**config.mk**
```make
export PLATFORM = ihp-sg13g2
export DESIGN_NAME = mem_arbiter
export DESIGN_NICKNAME = d
export VERILOG_FILES = /design/src/rtl/mem_arb_pkg.sv /design/src/rtl/mem_arb_watchdog.sv /design/src/rtl/mem_arbiter.sv
export SDC_FILE = /design/constraint.sdc
export NUM_CORES = 1
export LEC_CHECK = 0
export BUFFER_PORTS_ARGS = -buffer_cell sg13g2_buf_1
export CAP_MARGIN = 20
export CORE_UTILIZATION = 40
export CTS_CLUSTER_DIAMETER = 60
export DETAILED_ROUTE_END_ITERATION = 6
export GPL_ROUTABILITY_DRIVEN = 0
export GPL_TIMING_DRIVEN = 0
export PLACE_DENSITY = 0.62
export SETUP_SLACK_MARGIN = 0.4
export SYNTH_ARGS = -nofsm -noshare
export SYNTH_HDL_FRONTEND = slang
export SYNTH_SLANG_ARGS = --single-unit
```
**constraint.sdc**
```tcl
create_clock -name clock -period 1.26 [get_ports clock]
set_input_delay 0.126 -clock clock [delete_from_list [all_inputs] [get_ports clock]]
set_output_delay 0.126 -clock clock [all_outputs]
set_load 0.005 [all_outputs]
```
**src/rtl/mem_arb_pkg.sv**
```systemverilog
// mem_arb_pkg: shared types and defaults for the memory arbiter.
// Holds FSM state/grant encodings, width defaults and the grant picker.
package mem_arb_pkg;

  localparam int ADDR_W_DEF  = 32;
  localparam int DATA_W_DEF  = 32;
  localparam int TIMEOUT_DEF = 255;

  typedef enum logic [1:0] {
    IDLE = 2'd0,
    BUSY = 2'd1,
    RESP = 2'd2
  } arb_state_t;

  typedef enum logic {
    GNT_I = 1'b0,
    GNT_D = 1'b1
  } grant_t;

  function automatic grant_t other_port(grant_t g);
    return (g == GNT_I) ? GNT_D : GNT_I;
  endfunction

  // Only meaningful when at least one req is high.
  function automatic grant_t arb_pick(
    logic   ireq,
    logic   dreq,
    grant_t last,
    bit     rr
  );
    if (!ireq) return GNT_D;
    if (!dreq) return GNT_I;
    return rr ? other_port(last) : GNT_D;
  endfunction

endpackage

```
**src/rtl/mem_arb_watchdog.sv**
```systemverilog
// mem_arb_watchdog: loadable down-counter, expires on the TIMEOUT-th enabled cycle.
// Ports: clock, reset, clear, load (reload TIMEOUT), en (count), expired.
module mem_arb_watchdog #(
  parameter int unsigned TIMEOUT = 255
) (
  input  logic clock,
  input  logic reset,
  input  logic clear,
  input  logic load,
  input  logic en,
  output logic expired
);

  localparam int unsigned CW =
    (TIMEOUT < 2) ? 1 : $clog2(TIMEOUT + 1);
  localparam bit WD_ON = (TIMEOUT != 0);

  logic [CW-1:0] cnt;

  always_ff @(posedge clock) begin
    if (reset || clear) begin
      cnt <= '0;
    end else if (load) begin
      cnt <= CW'(TIMEOUT);
    end else if (en && cnt != '0) begin
      cnt <= cnt - CW'(1);
    end
  end

  // cnt==1 marks the last allowed busy cycle; 0 disables.
  assign expired = WD_ON && en && (cnt == CW'(1));

endmodule

```
**src/rtl/mem_arbiter.sv**
```systemverilog
// mem_arbiter: shares one memory port between icache fetch and dcache load/store.
// Ports: clock/reset, icache_* and dcache_* req/rdy sides, mem_* port, timeout_err.
// Define MEM_ARB_RR_EN for round-robin on conflicts; default is dcache priority.
module mem_arbiter
  import mem_arb_pkg::*;
#(
  parameter int          ADDR_W  = ADDR_W_DEF,
  parameter int          DATA_W  = DATA_W_DEF,
  parameter int unsigned TIMEOUT = TIMEOUT_DEF
) (
  input  logic              clock,
  input  logic              reset,
  input  logic [ADDR_W-1:0] icache_addr,
  input  logic              icache_req,
  output logic [DATA_W-1:0] icache_data,
  output logic              icache_rdy,
  input  logic [ADDR_W-1:0] dcache_addr,
  input  logic [DATA_W-1:0] dcache_wdata,
  input  logic              dcache_req,
  input  logic              dcache_wr,
  output logic [DATA_W-1:0] dcache_rdata,
  output logic              dcache_rdy,
  output logic [ADDR_W-1:0] mem_addr,
  output logic [DATA_W-1:0] mem_wdata,
  output logic              mem_req,
  output logic              mem_wr,
  input  logic [DATA_W-1:0] mem_rdata,
  input  logic              mem_rdy,
  output logic              timeout_err
);

`ifdef MEM_ARB_RR_EN
  localparam bit RR_EN = 1'b1;
`else
  localparam bit RR_EN = 1'b0;
`endif

  arb_state_t state;
  grant_t     gnt;
  grant_t     last_grant;
  grant_t     pick;
  logic       any_req;
  logic       wd_expired;

  assign any_req = icache_req | dcache_req;
  assign pick = arb_pick(icache_req, dcache_req,
                         last_grant, RR_EN);

  mem_arb_watchdog #(
    .TIMEOUT (TIMEOUT)
  ) u_wd (
    .clock   (clock),
    .reset   (reset),
    .clear   (state == RESP),
    .load    (state == IDLE && any_req),
    .en      (state == BUSY),
    .expired (wd_expired)
  );

  always_ff @(posedge clock) begin
    if (reset) begin
      state        <= IDLE;
      gnt          <= GNT_I;
      last_grant   <= GNT_I;
      mem_addr     <= '0;
      mem_wdata    <= '0;
      mem_req      <= 1'b0;
      mem_wr       <= 1'b0;
      icache_data  <= '0;
      icache_rdy   <= 1'b0;
      dcache_rdata <= '0;
      dcache_rdy   <= 1'b0;
      timeout_err  <= 1'b0;
    end else begin
      unique case (state)
        IDLE: begin
          if (any_req) begin
            gnt        <= pick;
            last_grant <= pick;
            mem_req    <= 1'b1;
            if (pick == GNT_D) begin
              mem_addr  <= dcache_addr;
              mem_wdata <= dcache_wdata;
              mem_wr    <= dcache_wr;
            end else begin
              mem_addr  <= icache_addr;
              mem_wdata <= '0;
              mem_wr    <= 1'b0;
            end
            state <= BUSY;
          end
        end
        BUSY: begin
          if (mem_rdy) begin
            mem_req <= 1'b0;
            mem_wr  <= 1'b0;
            if (gnt == GNT_I) begin
              icache_data <= mem_rdata;
              icache_rdy  <= 1'b1;
            end else begin
              // stores leave the load data register alone
              if (!mem_wr) dcache_rdata <= mem_rdata;
              dcache_rdy <= 1'b1;
            end
            state <= RESP;
          end else if (wd_expired) begin
            mem_req     <= 1'b0;
            mem_wr      <= 1'b0;
            timeout_err <= 1'b1;
            if (gnt == GNT_I) begin
              icache_data <= '0;
              icache_rdy  <= 1'b1;
            end else begin
              dcache_rdata <= '0;
              dcache_rdy   <= 1'b1;
            end
            state <= RESP;
          end
        end
        RESP: begin
          icache_rdy <= 1'b0;
          dcache_rdy <= 1'b0;
          state      <= IDLE;
        end
        default: state <= IDLE;
      endcase
    end
  end

endmodule

```
==> impl_metrics.json, run 1 <==
{
  "outcome": "complete, but fails checks",
  "violations": "max-fanout violations, negative setup slack",
  "vias_per_cell": 5.33,
  "yosysUniqueCellTypes": 33,
  "cap_violations": 0,
  "p_clk_share_pct": 38.8,
  "final_area_um2": 21100,
  "grt_antenna_before_repair": 0,
  "diodes": 0,
  "yosysSeqAreaShare_pct": 54.9,
  "seqPwrFrac_pct": 47.6,
  "final_cells": 1403,
  "crit_type": "reg -> reg",
  "ios": 267,
  "rsz0062_at_grt": "true",
  "dp_cells": 1216,
  "fin_nets": 1523,
  "synth_top_area_share_pct": 54.9,
  "setup_viol": 4,
  "p_int_mw": 11.4,
  "final.min_clock_period_ns": 1.31,
  "numCtsBuffers": 49,
  "die_h_um": 214,
  "drt_iter0_drc": 373,
  "vias": 7478,
  "avgSynthCellArea_um2": 17.3,
  "wirelength_um": 37300,
  "grt_pass1_wl_um": 55800,
  "netlist_instances": 743,
  "grt_overflow": 0,
  "syn_to_final_growth_pct": 63.9,
  "worst-endpoint-required_ns": 1.51,
  "power_leakage_nw": 849,
  "synth_area_um2": 12900,
  "hpwl_um": 27800,
  "combPwrFrac_pct": 13.6,
  "power_switching_share_pct": 19.2,
  "grt_start_max_net_pins": 17,
  "nWellTaps": 0,
  "drv_fanout": 1,
  "start_util_pct": 40.4,
  "grt_pass1_vias": 8028,
  "drive_above_1_share_pct": 14.5,
  "startpoint_type": "flip-flop",
  "p_per_area_nw_per_um2": 672,
  "yosys_warnings": 1,
  "ant_nets": 0,
  "synth_top_area_cell": "dfrbpq_1",
  "clock_path_buffers": 3,
  "h-tree-depth": 5,
  "relSlewSlack_pct": 90.2,
  "grt_usage_pct": 10.6,
  "port_buffers": 266,
  "finalMaxSlewViolations": 0,
  "chipWidth_um": 214,
  "placed_cell_area_um2": 16400,
  "worstPathMaxFanout": 2,
  "clkSinkCount": 144,
  "crit_arrival_ns": 1.56,
  "drc": 0,
  "clkTransAtPathRegs_ns": 0.03,
  "clock-root-buffer": "buf_8",
  "rows": 47,
  "fin_skew_ns": 0.00574,
  "core_um2": 31800,
  "vdd_drop_max_v": 0.0108,
  "wl_per_cell_um": 26.6,
  "cts_tree": "built",
  "dp_slack_ns": -0.422,
  "firstDrtPassIters": 4,
  "period_share_pct": 104,
  "ys_seq_elements": 144,
  "setup_ws_ns": -0.0499,
  "fin_setup_tns_ns": -0.104,
  "synth.area.top_cells": "dfrbpq_1, a21oi_1, mux2_1, nand3_1, nor2_1",
  "worst_slew_pin_slew_ns": 0.245,
  "hold_viol_final": 0,
  "nFillCells": 1560,
  "holdCritPathClass": "in -> reg",
  "cp-end-kind": "flip-flop",
  "die-area_um2": 45900,
  "max_freq_mhz": 763,
  "p_sw_mw": 2.72,
  "clk_latency_ns": 0.37
}
==> state kept, by name, indices dropped and copies added, names as in the netlist <==
signal and cells:
dcache_rdata 32, dcache_rdy 1, gnt 1, icache_data 32, icache_rdy 1, mem_addr 32
mem_req 1, mem_wdata 32, mem_wr 1, state 2, timeout_err 1, u_wd.cnt 8
==> layout make-up <==
class | count | area (um2) | area share [%]
clock inverter | 16 | 87.1 | 0.413
buffer | 72 | 1210 | 5.73
sequential | 144 | 7060 | 33.5
clock buffer | 49 | 1500 | 7.14
timing repair buffer | 452 | 4990 | 23.7
multi-input combinational | 485 | 4960 | 23.5
inverter | 41 | 223 | 1.06
tie | 144 | 1050 | 4.96
==> cell families after synthesis <==
logic type | count (synthesis) | share of synthesized area [%]
buffers and inverters | 113 | 7.90
AND/OR/NAND/NOR | 269 | 17.5
multiplexers | 34 | 4.80
other | 1 | 0.0564
flip-flops | 144 | 54.9
AO/OA/AOI/OAI | 182 | 14.9
==> Yosys cell counts <==
cell type and instances:
or2_1 1, a21o_1 4, nand2_1 67, buf_1 43
a221oi_1 34, inv_1 41, a21oi_1 108, a22oi_1 32
nor4_2 2, nor3_2 1, a21oi_2 1, buf_2 13
nor2_1 76, tiehi 1, nand4_1 3, or4_1 1
mux2_1 34, or3_2 1, nor2_2 1, o21ai_1 3
nand2b_1 5, nand3_1 67, nor2b_1 2, nor4_1 2
dfrbpq_1 144, buf_16 1, buf_8 11, buf_4 4
nor2b_2 1, nand3b_1 1, nor3_1 35, or3_1 2
or2_2 1
==> timing repair <==
item	in CTS	in global routing
pin swaps	62	109
resized for setup	152	70
endpoints found under the hold margin	80	0
hold buffers	67	0
setup endpoints to repair	144	146
setup buffers	45	10
==> power groups by stage <==
stage                     Clock, mW  Combinational, mW  Sequential (mW)
after floorplan                   0              0.735             6.77
after global placement            0               1.24             6.78
after detailed placement          0               1.32             6.79
after CTS                      5.54               1.76             6.74
after global routing           5.77               2.10             6.77
final                          5.50               1.93             6.74
==> critical path, stage by stage (launching register included) <==
cell and delay [ns]:
dfrbpq_1 0.18, buf_8 0.08, nor4_2 0.13, nand3_1 0.13, buf_1 0.09, buf_1 0.06
buf_1 0.06, buf_1 0.06, buf_1 0.06, buf_1 0.07, buf_2 0.08, a21o_1 0.13
a21oi_2 0.06
==> layout by cell type (no fill, tap or decap), types with 4 or more instances in the layout <==
cell	instances
buf_4	8
a22oi_1	32
dfrbpq_1	140
tiehi	144
nand2_2	6
dfrbpq_2	4
nand2b_1	4
a21oi_2	9
buf_1	345
mux2_1	34
buf_2	28
inv_1	57
nand3_1	67
a21oi_1	100
buf_16	36
buf_8	89
nand2_1	61
a221oi_1	34
nor2_2	5
nor3_1	25
a21o_1	4
nor2_1	72
nor3_2	11
dlygate4sd3_1	67
==> layer usage <==
metal   part of all wire (%)  wire, um  track usage, %  up-vias
Metal5                0.0027         1               0        -
Metal4                   2.1       779               0        2
Metal3                    47     17400            17.6      147
Metal2                    51     19200            25.5     3432
Metal1                     -         -               -     3897
==> final timing paths <==
| check | slack (ns) | depth (start not counted) | to | start |
|---|---|---|---|---|
| setup / recovery | -0.05 | 12 | dcache_rdy | u_wd.cnt[1] |
| hold / removal | 0.04 | 4 | mem_addr[18] | icache_addr[18] |
| setup reg to reg | -0.05 | 12 | dcache_rdy | u_wd.cnt[1] |
| hold reg to reg | 0.29 | 2 | mem_wdata[18] | mem_wdata[18] |
==> through the flow <==
step / hold WS [ns] / power (mW) / utilization (%)
global placement: 0.281 / 8.02 / 50.0
CTS: 0.0196 / 14.0 / 64.6
global route: 0.0328 / 14.6 / 66.2
finish: 0.0433 / 14.2 / 66.2
detailed placement: 0.285 / 8.11 / 51.5
floorplan: 0.240 / 7.50 / -
Power figures use the tool's default switching activity.
==> run 2, diff against run 1 <==
==> constraint.sdc (replaced) <==
create_clock -name clock -period 1.26 [get_ports clock]
set_input_delay 0.252 -clock clock [delete_from_list [all_inputs] [get_ports clock]]
set_output_delay 0.252 -clock clock [all_outputs]
set_load 0.005 [all_outputs]
==> impl_metrics.json, run 2 (synthesis results as in run 1) <==
{
  "outcome": "complete, but fails checks",
  "h-tree-depth": 5,
  "fin_setup_tns_ns": -0.303,
  "ant_nets": 0,
  "cap_violations": 0,
  "clock-root-buffer": "buf_8",
  "cts_tree": "built",
  "hpwl_um": 27800,
  "hold_depth": 3,
  "postLayoutCoreUtil_pct": 76.0,
  "firstDrtPassIters": 5,
  "holdCritStartpoint": "dcache_wdata[21]",
  "relSlewSlack_pct": 89.0,
  "rr_worst_depth": 10,
  "drv_fanout": 1,
  "die-area_um2": 45900,
  "drive_above_1_share_pct": 42.2,
  "grt_start_max_net_pins": 17,
  "numCtsBuffers": 49,
  "grt_pass1_wl_um": 56200,
  "cp-end-kind": "flip-flop",
  "fin_skew_ns": 0.0128,
  "cts_hold_buffers": 0,
  "rsz0062_at_grt": "true",
  "grt_usage_pct": 10.9,
  "r2r-end": "icache_data[29]",
  "drt_iter0_drc": 478,
  "holdWs_ns": 0.0546,
  "wirelength_um": 41600,
  "chipWidth_um": 214,
  "clkSinkCount": 144,
  "worst_slew_pin_slew_ns": 0.275,
  "setup_ws_ns": -0.0660,
  "period_share_pct": 105,
  "violations": "max-fanout violations, negative setup slack",
  "vias": 7836,
  "grt_pass1_vias": 7849,
  "vias_per_cell": 5.44,
  "finalMaxSlewViolations": 0,
  "min_to": "mem_wdata[21]",
  "start_util_pct": 40.4,
  "metal2_length_um": 22400,
  "die_h_um": 214,
  "vdd_drop_max_v": 0.00779,
  "crit_arrival_ns": 1.54,
  "grt_overflow": 0,
  "p_per_area_nw_per_um2": 631,
  "wl_per_cell_um": 28.9,
  "power_leakage_nw": 765,
  "clk_latency_ns": 0.38,
  "dp_slack_ns": -0.498,
  "r2r_slack_ns": -0.07,
  "max_freq_mhz": 754,
  "core_um2": 31800,
  "final_area_um2": 24200,
  "startpoint_type": "flip-flop",
  "ios": 267,
  "crit_type": "reg -> reg",
  "fin_nets": 1560,
  "port_buffers": 266,
  "nWellTaps": 0,
  "top_layer": "Metal5",
  "final_cell_mix": "buf_1, tiehi, buf_8, buf_2, dfrbpq_2",
  "r2r-start": "state[1]",
  "setup_viol": 19,
  "drc": 0,
  "final.min_clock_period_ns": 1.33,
  "wl_metal4_um": 1630,
  "clkTransAtPathRegs_ns": 0.03,
  "worstPathMaxFanout": 8,
  "rows": 47,
  "hold_viol_final": 0,
  "final_common_cell": "buf_1",
  "syn_to_final_growth_pct": 88.0,
  "diodes": 0,
  "worst-endpoint-required_ns": 1.47,
  "grt_antenna_before_repair": 0,
  "nFillCells": 1266,
  "wl_metal3_um": 17500,
  "holdCritPathClass": "in -> reg",
  "clock_path_buffers": 3,
  "placed_cell_area_um2": 16700
}
==> run 2: cell count changes in the layout (fill, tap and decap cells not counted), moves of 50 or more <==
cell | before | now
dfrbpq_2 | 4 | 94
dfrbpq_1 | 140 | 50
dlygate4sd3_1 | 67 | 0
buf_16 | 36 | 86
buf_2 | 28 | 109
buf_1 | 345 | 285
==> run 2: repair_timing <==
item,in CTS,in global routing
setup buffers,72,87
resized for setup,315,397
pin swaps,96,106
endpoints found under the setup margin,277,277
==> run 2: metrics by stage <==
step / std cells / power, mW
after global placement: 1152 / 8.12
after global routing: 1440 / 15.7
after detailed placement: 1216 / 8.21
after floorplan: 886 / 7.60
after CTS: 1353 / 14.5
final: 1440 / 15.2
==> run 2: worst max-delay path, stage by stage (launching register included) <==
cell and delay, ns:
dfrbpq_2 0.19, buf_8 0.08, nand2b_1 0.11, buf_8 0.10
nor3_2 0.10, buf_8 0.11, buf_16 0.09, buf_16 0.08
buf_16 0.07, a21oi_2 0.07, a221oi_1 0.18
==> run 2: how the worst max path moves through the flow <==
stage | slack [ns] | from | to
after floorplan | 0.26 | state[1] | icache_data[23]
after global placement | -0.07 | reset | dcache_rdata[16]
after detailed placement | -0.50 | mem_rdy | icache_data[17]
after CTS | 0.004 | state[1] | icache_data[17]
after global routing | -0.14 | state[1] | icache_data[29]
final | -0.07 | state[1] | icache_data[29]
==> run 2: per-layer routing <==
layer / global-route usage (%) / vias to the layer above
Metal1: - / 3968
Metal2: 26.5 / 3624
Metal3: 17.4 / 242
Metal4: 0.452 / 2
Metal5: 0 / -
==> run 2: area by class of cell <==
class                      count  area [um2]  area share (%)
timing repair buffer         489        6630            27.4
clock buffer                  49        1500            6.22
multi-input combinational    485        5650            23.4
sequential                   144        7220            29.9
inverter                      41         223           0.923
buffer                        72        1820            7.53
tie                          144        1050            4.32
clock inverter                16        87.1           0.360
==> run 2: power by group <==
group / total (mW) / switching, mW / internal, mW
logic: 2.86 / 1.14 / 1.72
registers: 6.82 / 0.153 / 6.67
clock network: 5.57 / 1.77 / 3.80
==> run 3, diff against run 2 <==
--- a/config.mk
+++ b/config.mk
@@ -5,7 +5,7 @@
 export SDC_FILE = /design/constraint.sdc
 export NUM_CORES = 1
 export LEC_CHECK = 0
-export BUFFER_PORTS_ARGS = -buffer_cell sg13g2_buf_1
+export BUFFER_PORTS_ARGS = -buffer_cell sg13g2_buf_2
 export CAP_MARGIN = 20
 export CORE_UTILIZATION = 40
 export CTS_CLUSTER_DIAMETER = 60
==> impl_metrics.json, run 3 (synthesis results as in run 1) <==
{
  "rows": 47,
  "hold_viol_final": 0,
  "violations": "max-fanout violations, negative setup slack",
  "grt_pass1_vias": 7670,
  "worstPathMaxFanout": 8,
  "clk_latency_ns": 0.37,
  "grt_overflow": 0,
  "start_util_pct": 40.4,
  "outcome": "complete, but fails checks",
  "cp_slowest_cell": "dfrbpq_2",
  "vias": 7524,
  "setup_ws_ns": -0.0189,
  "setup_viol": 1,
  "wl_per_cell_um": 27.4,
  "ios": 267,
  "hpwl_um": 28000,
  "crit_end": "icache_data[10]",
  "drc": 0,
  "max_freq_mhz": 782,
  "cts_hold_buffers": 0,
  "period_share_pct": 101,
  "fin_nets": 1536,
  "drt_iter0_drc": 424,
  "final-seq-area_um2": 7210,
  "cp-end-kind": "flip-flop",
  "core_um2": 31800,
  "clkSinkCount": 144,
  "worst-endpoint-required_ns": 1.48,
  "final_cell_mix": "buf_2, tiehi, buf_8, buf_1, dfrbpq_2",
  "die-area_um2": 45900,
  "firstDrtPassIters": 4,
  "power_mw": 14.6,
  "clkTransAtPathRegs_ns": 0.03,
  "rsz0062_at_grt": "true",
  "r2r_slack_ns": -0.02,
  "drive_above_1_share_pct": 43.3,
  "r2r-end": "icache_data[10]",
  "placed_cell_area_um2": 17100,
  "crit_path_cell_trace": "buf_8, nand2b_1, buf_8, nor3_2, buf_8, buf_16, buf_16, buf_16, a21oi_2, a221oi_1",
  "nFillCells": 1477,
  "crit_arrival_ns": 1.50,
  "vias_per_cell": 5.31,
  "relSlewSlack_pct": 89.9,
  "die_h_um": 214,
  "crit_type": "reg -> reg",
  "final_area_um2": 22400,
  "vdd_drop_max_v": 0.0161,
  "grt_antenna_before_repair": 0,
  "critPathBufInv": 6,
  "path_depth": 10,
  "cts_tree": "built",
  "worst_slew_pin_slew_ns": 0.254,
  "wirelength_um": 38800,
  "grt_pass1_wl_um": 53700,
  "finalMaxSlewViolations": 0,
  "startpoint_type": "flip-flop",
  "drv_fanout": 1,
  "postLayoutCoreUtil_pct": 70.4,
  "r2r-start": "state[1]",
  "crit_family": "buffers and inverters",
  "grt_start_max_net_pins": 17,
  "port_buffers": 266,
  "chipWidth_um": 214,
  "diodes": 0,
  "power_leakage_nw": 819,
  "rr_worst_depth": 10,
  "fin_skew_ns": 0.00625,
  "critPathLaunch": "state[1]",
  "p_per_area_nw_per_um2": 652,
  "cap_violations": 0,
  "ant_nets": 0,
  "clock_path_buffers": 3,
  "final_common_cell": "buf_2",
  "clock-root-buffer": "buf_8",
  "multi_input_area_um2": 5110,
  "syn_to_final_growth_pct": 74.1,
  "holdCritPathClass": "in -> reg",
  "final.min_clock_period_ns": 1.28,
  "nWellTaps": 0,
  "grt_usage_pct": 10.3,
  "h-tree-depth": 5,
  "numCtsBuffers": 49,
  "max_stage_delay_ns": 0.18
}
[run 3: changes by cell type in the layout (fill, tap and decap cells not counted), sizes merged]
cell | before | now
buf | 610 | 586
[run 3: worst register-to-register path, stage delays in order, from the launching register on]
cell and delay (ns):
dfrbpq_2 0.18, buf_8 0.07, nand2b_1 0.11, buf_8 0.10
nor3_2 0.09, buf_8 0.11, buf_16 0.08, buf_16 0.08
buf_16 0.07, a21oi_2 0.06, a221oi_1 0.17
[run 3: layout make-up]
cell class	count	area share (%)
tie cells	144	4.67
inverters	41	0.997
repair buffers	465	26.0
clock buffers	49	6.72
plain buffers	72	6.20
flip-flops and latches	144	32.2
multi-input cells	485	22.8
clock inverters	16	0.389
[run 3: worst min-delay path by stage]
stage / from / endpoint / slack, ns / depth (start not counted)
2_1_floorplan: timeout_err / timeout_err / 0.28 / 2
3_3_place_gp: mem_wdata[4] / mem_wdata[4] / 0.28 / 2
3_5_place_dp: mem_wdata[18] / mem_wdata[18] / 0.29 / 2
4_1_cts: dcache_wdata[28] / mem_wdata[28] / 0.04 / 3
5_1_grt: dcache_wdata[28] / mem_wdata[28] / 0.03 / 3
6_report: dcache_wdata[18] / mem_wdata[18] / 0.06 / 3
[run 3: metal layers]
metal	global-route usage [%]	share of wire [%]	vias up	wire length (um)
Metal1	-	-	3934	-
Metal2	24.4	52	3449	20200
Metal3	17.5	45	141	17500
Metal4	0.0865	2.6	0	1030
Metal5	0	0	-	0
[run 3: power by group]
part,total (mW),internal (mW),switching (mW)
clock network,5.49,3.80,1.69
registers,6.81,6.66,0.145
logic,2.29,1.33,0.963
[run 3: per-stage QoR]
| stage | TNS [ns] | setup WS, ns | cells | hold WS [ns] |
|---|---|---|---|---|
| after floorplan | 0 | 0.264 | 886 | 0.275 |
| after global placement | -0.369 | -0.0442 | 1152 | 0.280 |
| after detailed placement | -31.39 | -0.468 | 1216 | 0.286 |
| after CTS | 0 | 0.0398 | 1321 | 0.0421 |
| after global routing | -0.339 | -0.0820 | 1416 | 0.0311 |
| final | -0.0189 | -0.0189 | 1416 | 0.0621 |
[run 3: what timing repair did]
action	CTS	global route
resized for setup	179	213
setup buffers	40	95
cloned	0	0
pin swaps	76	79
setup endpoints to repair	277	277
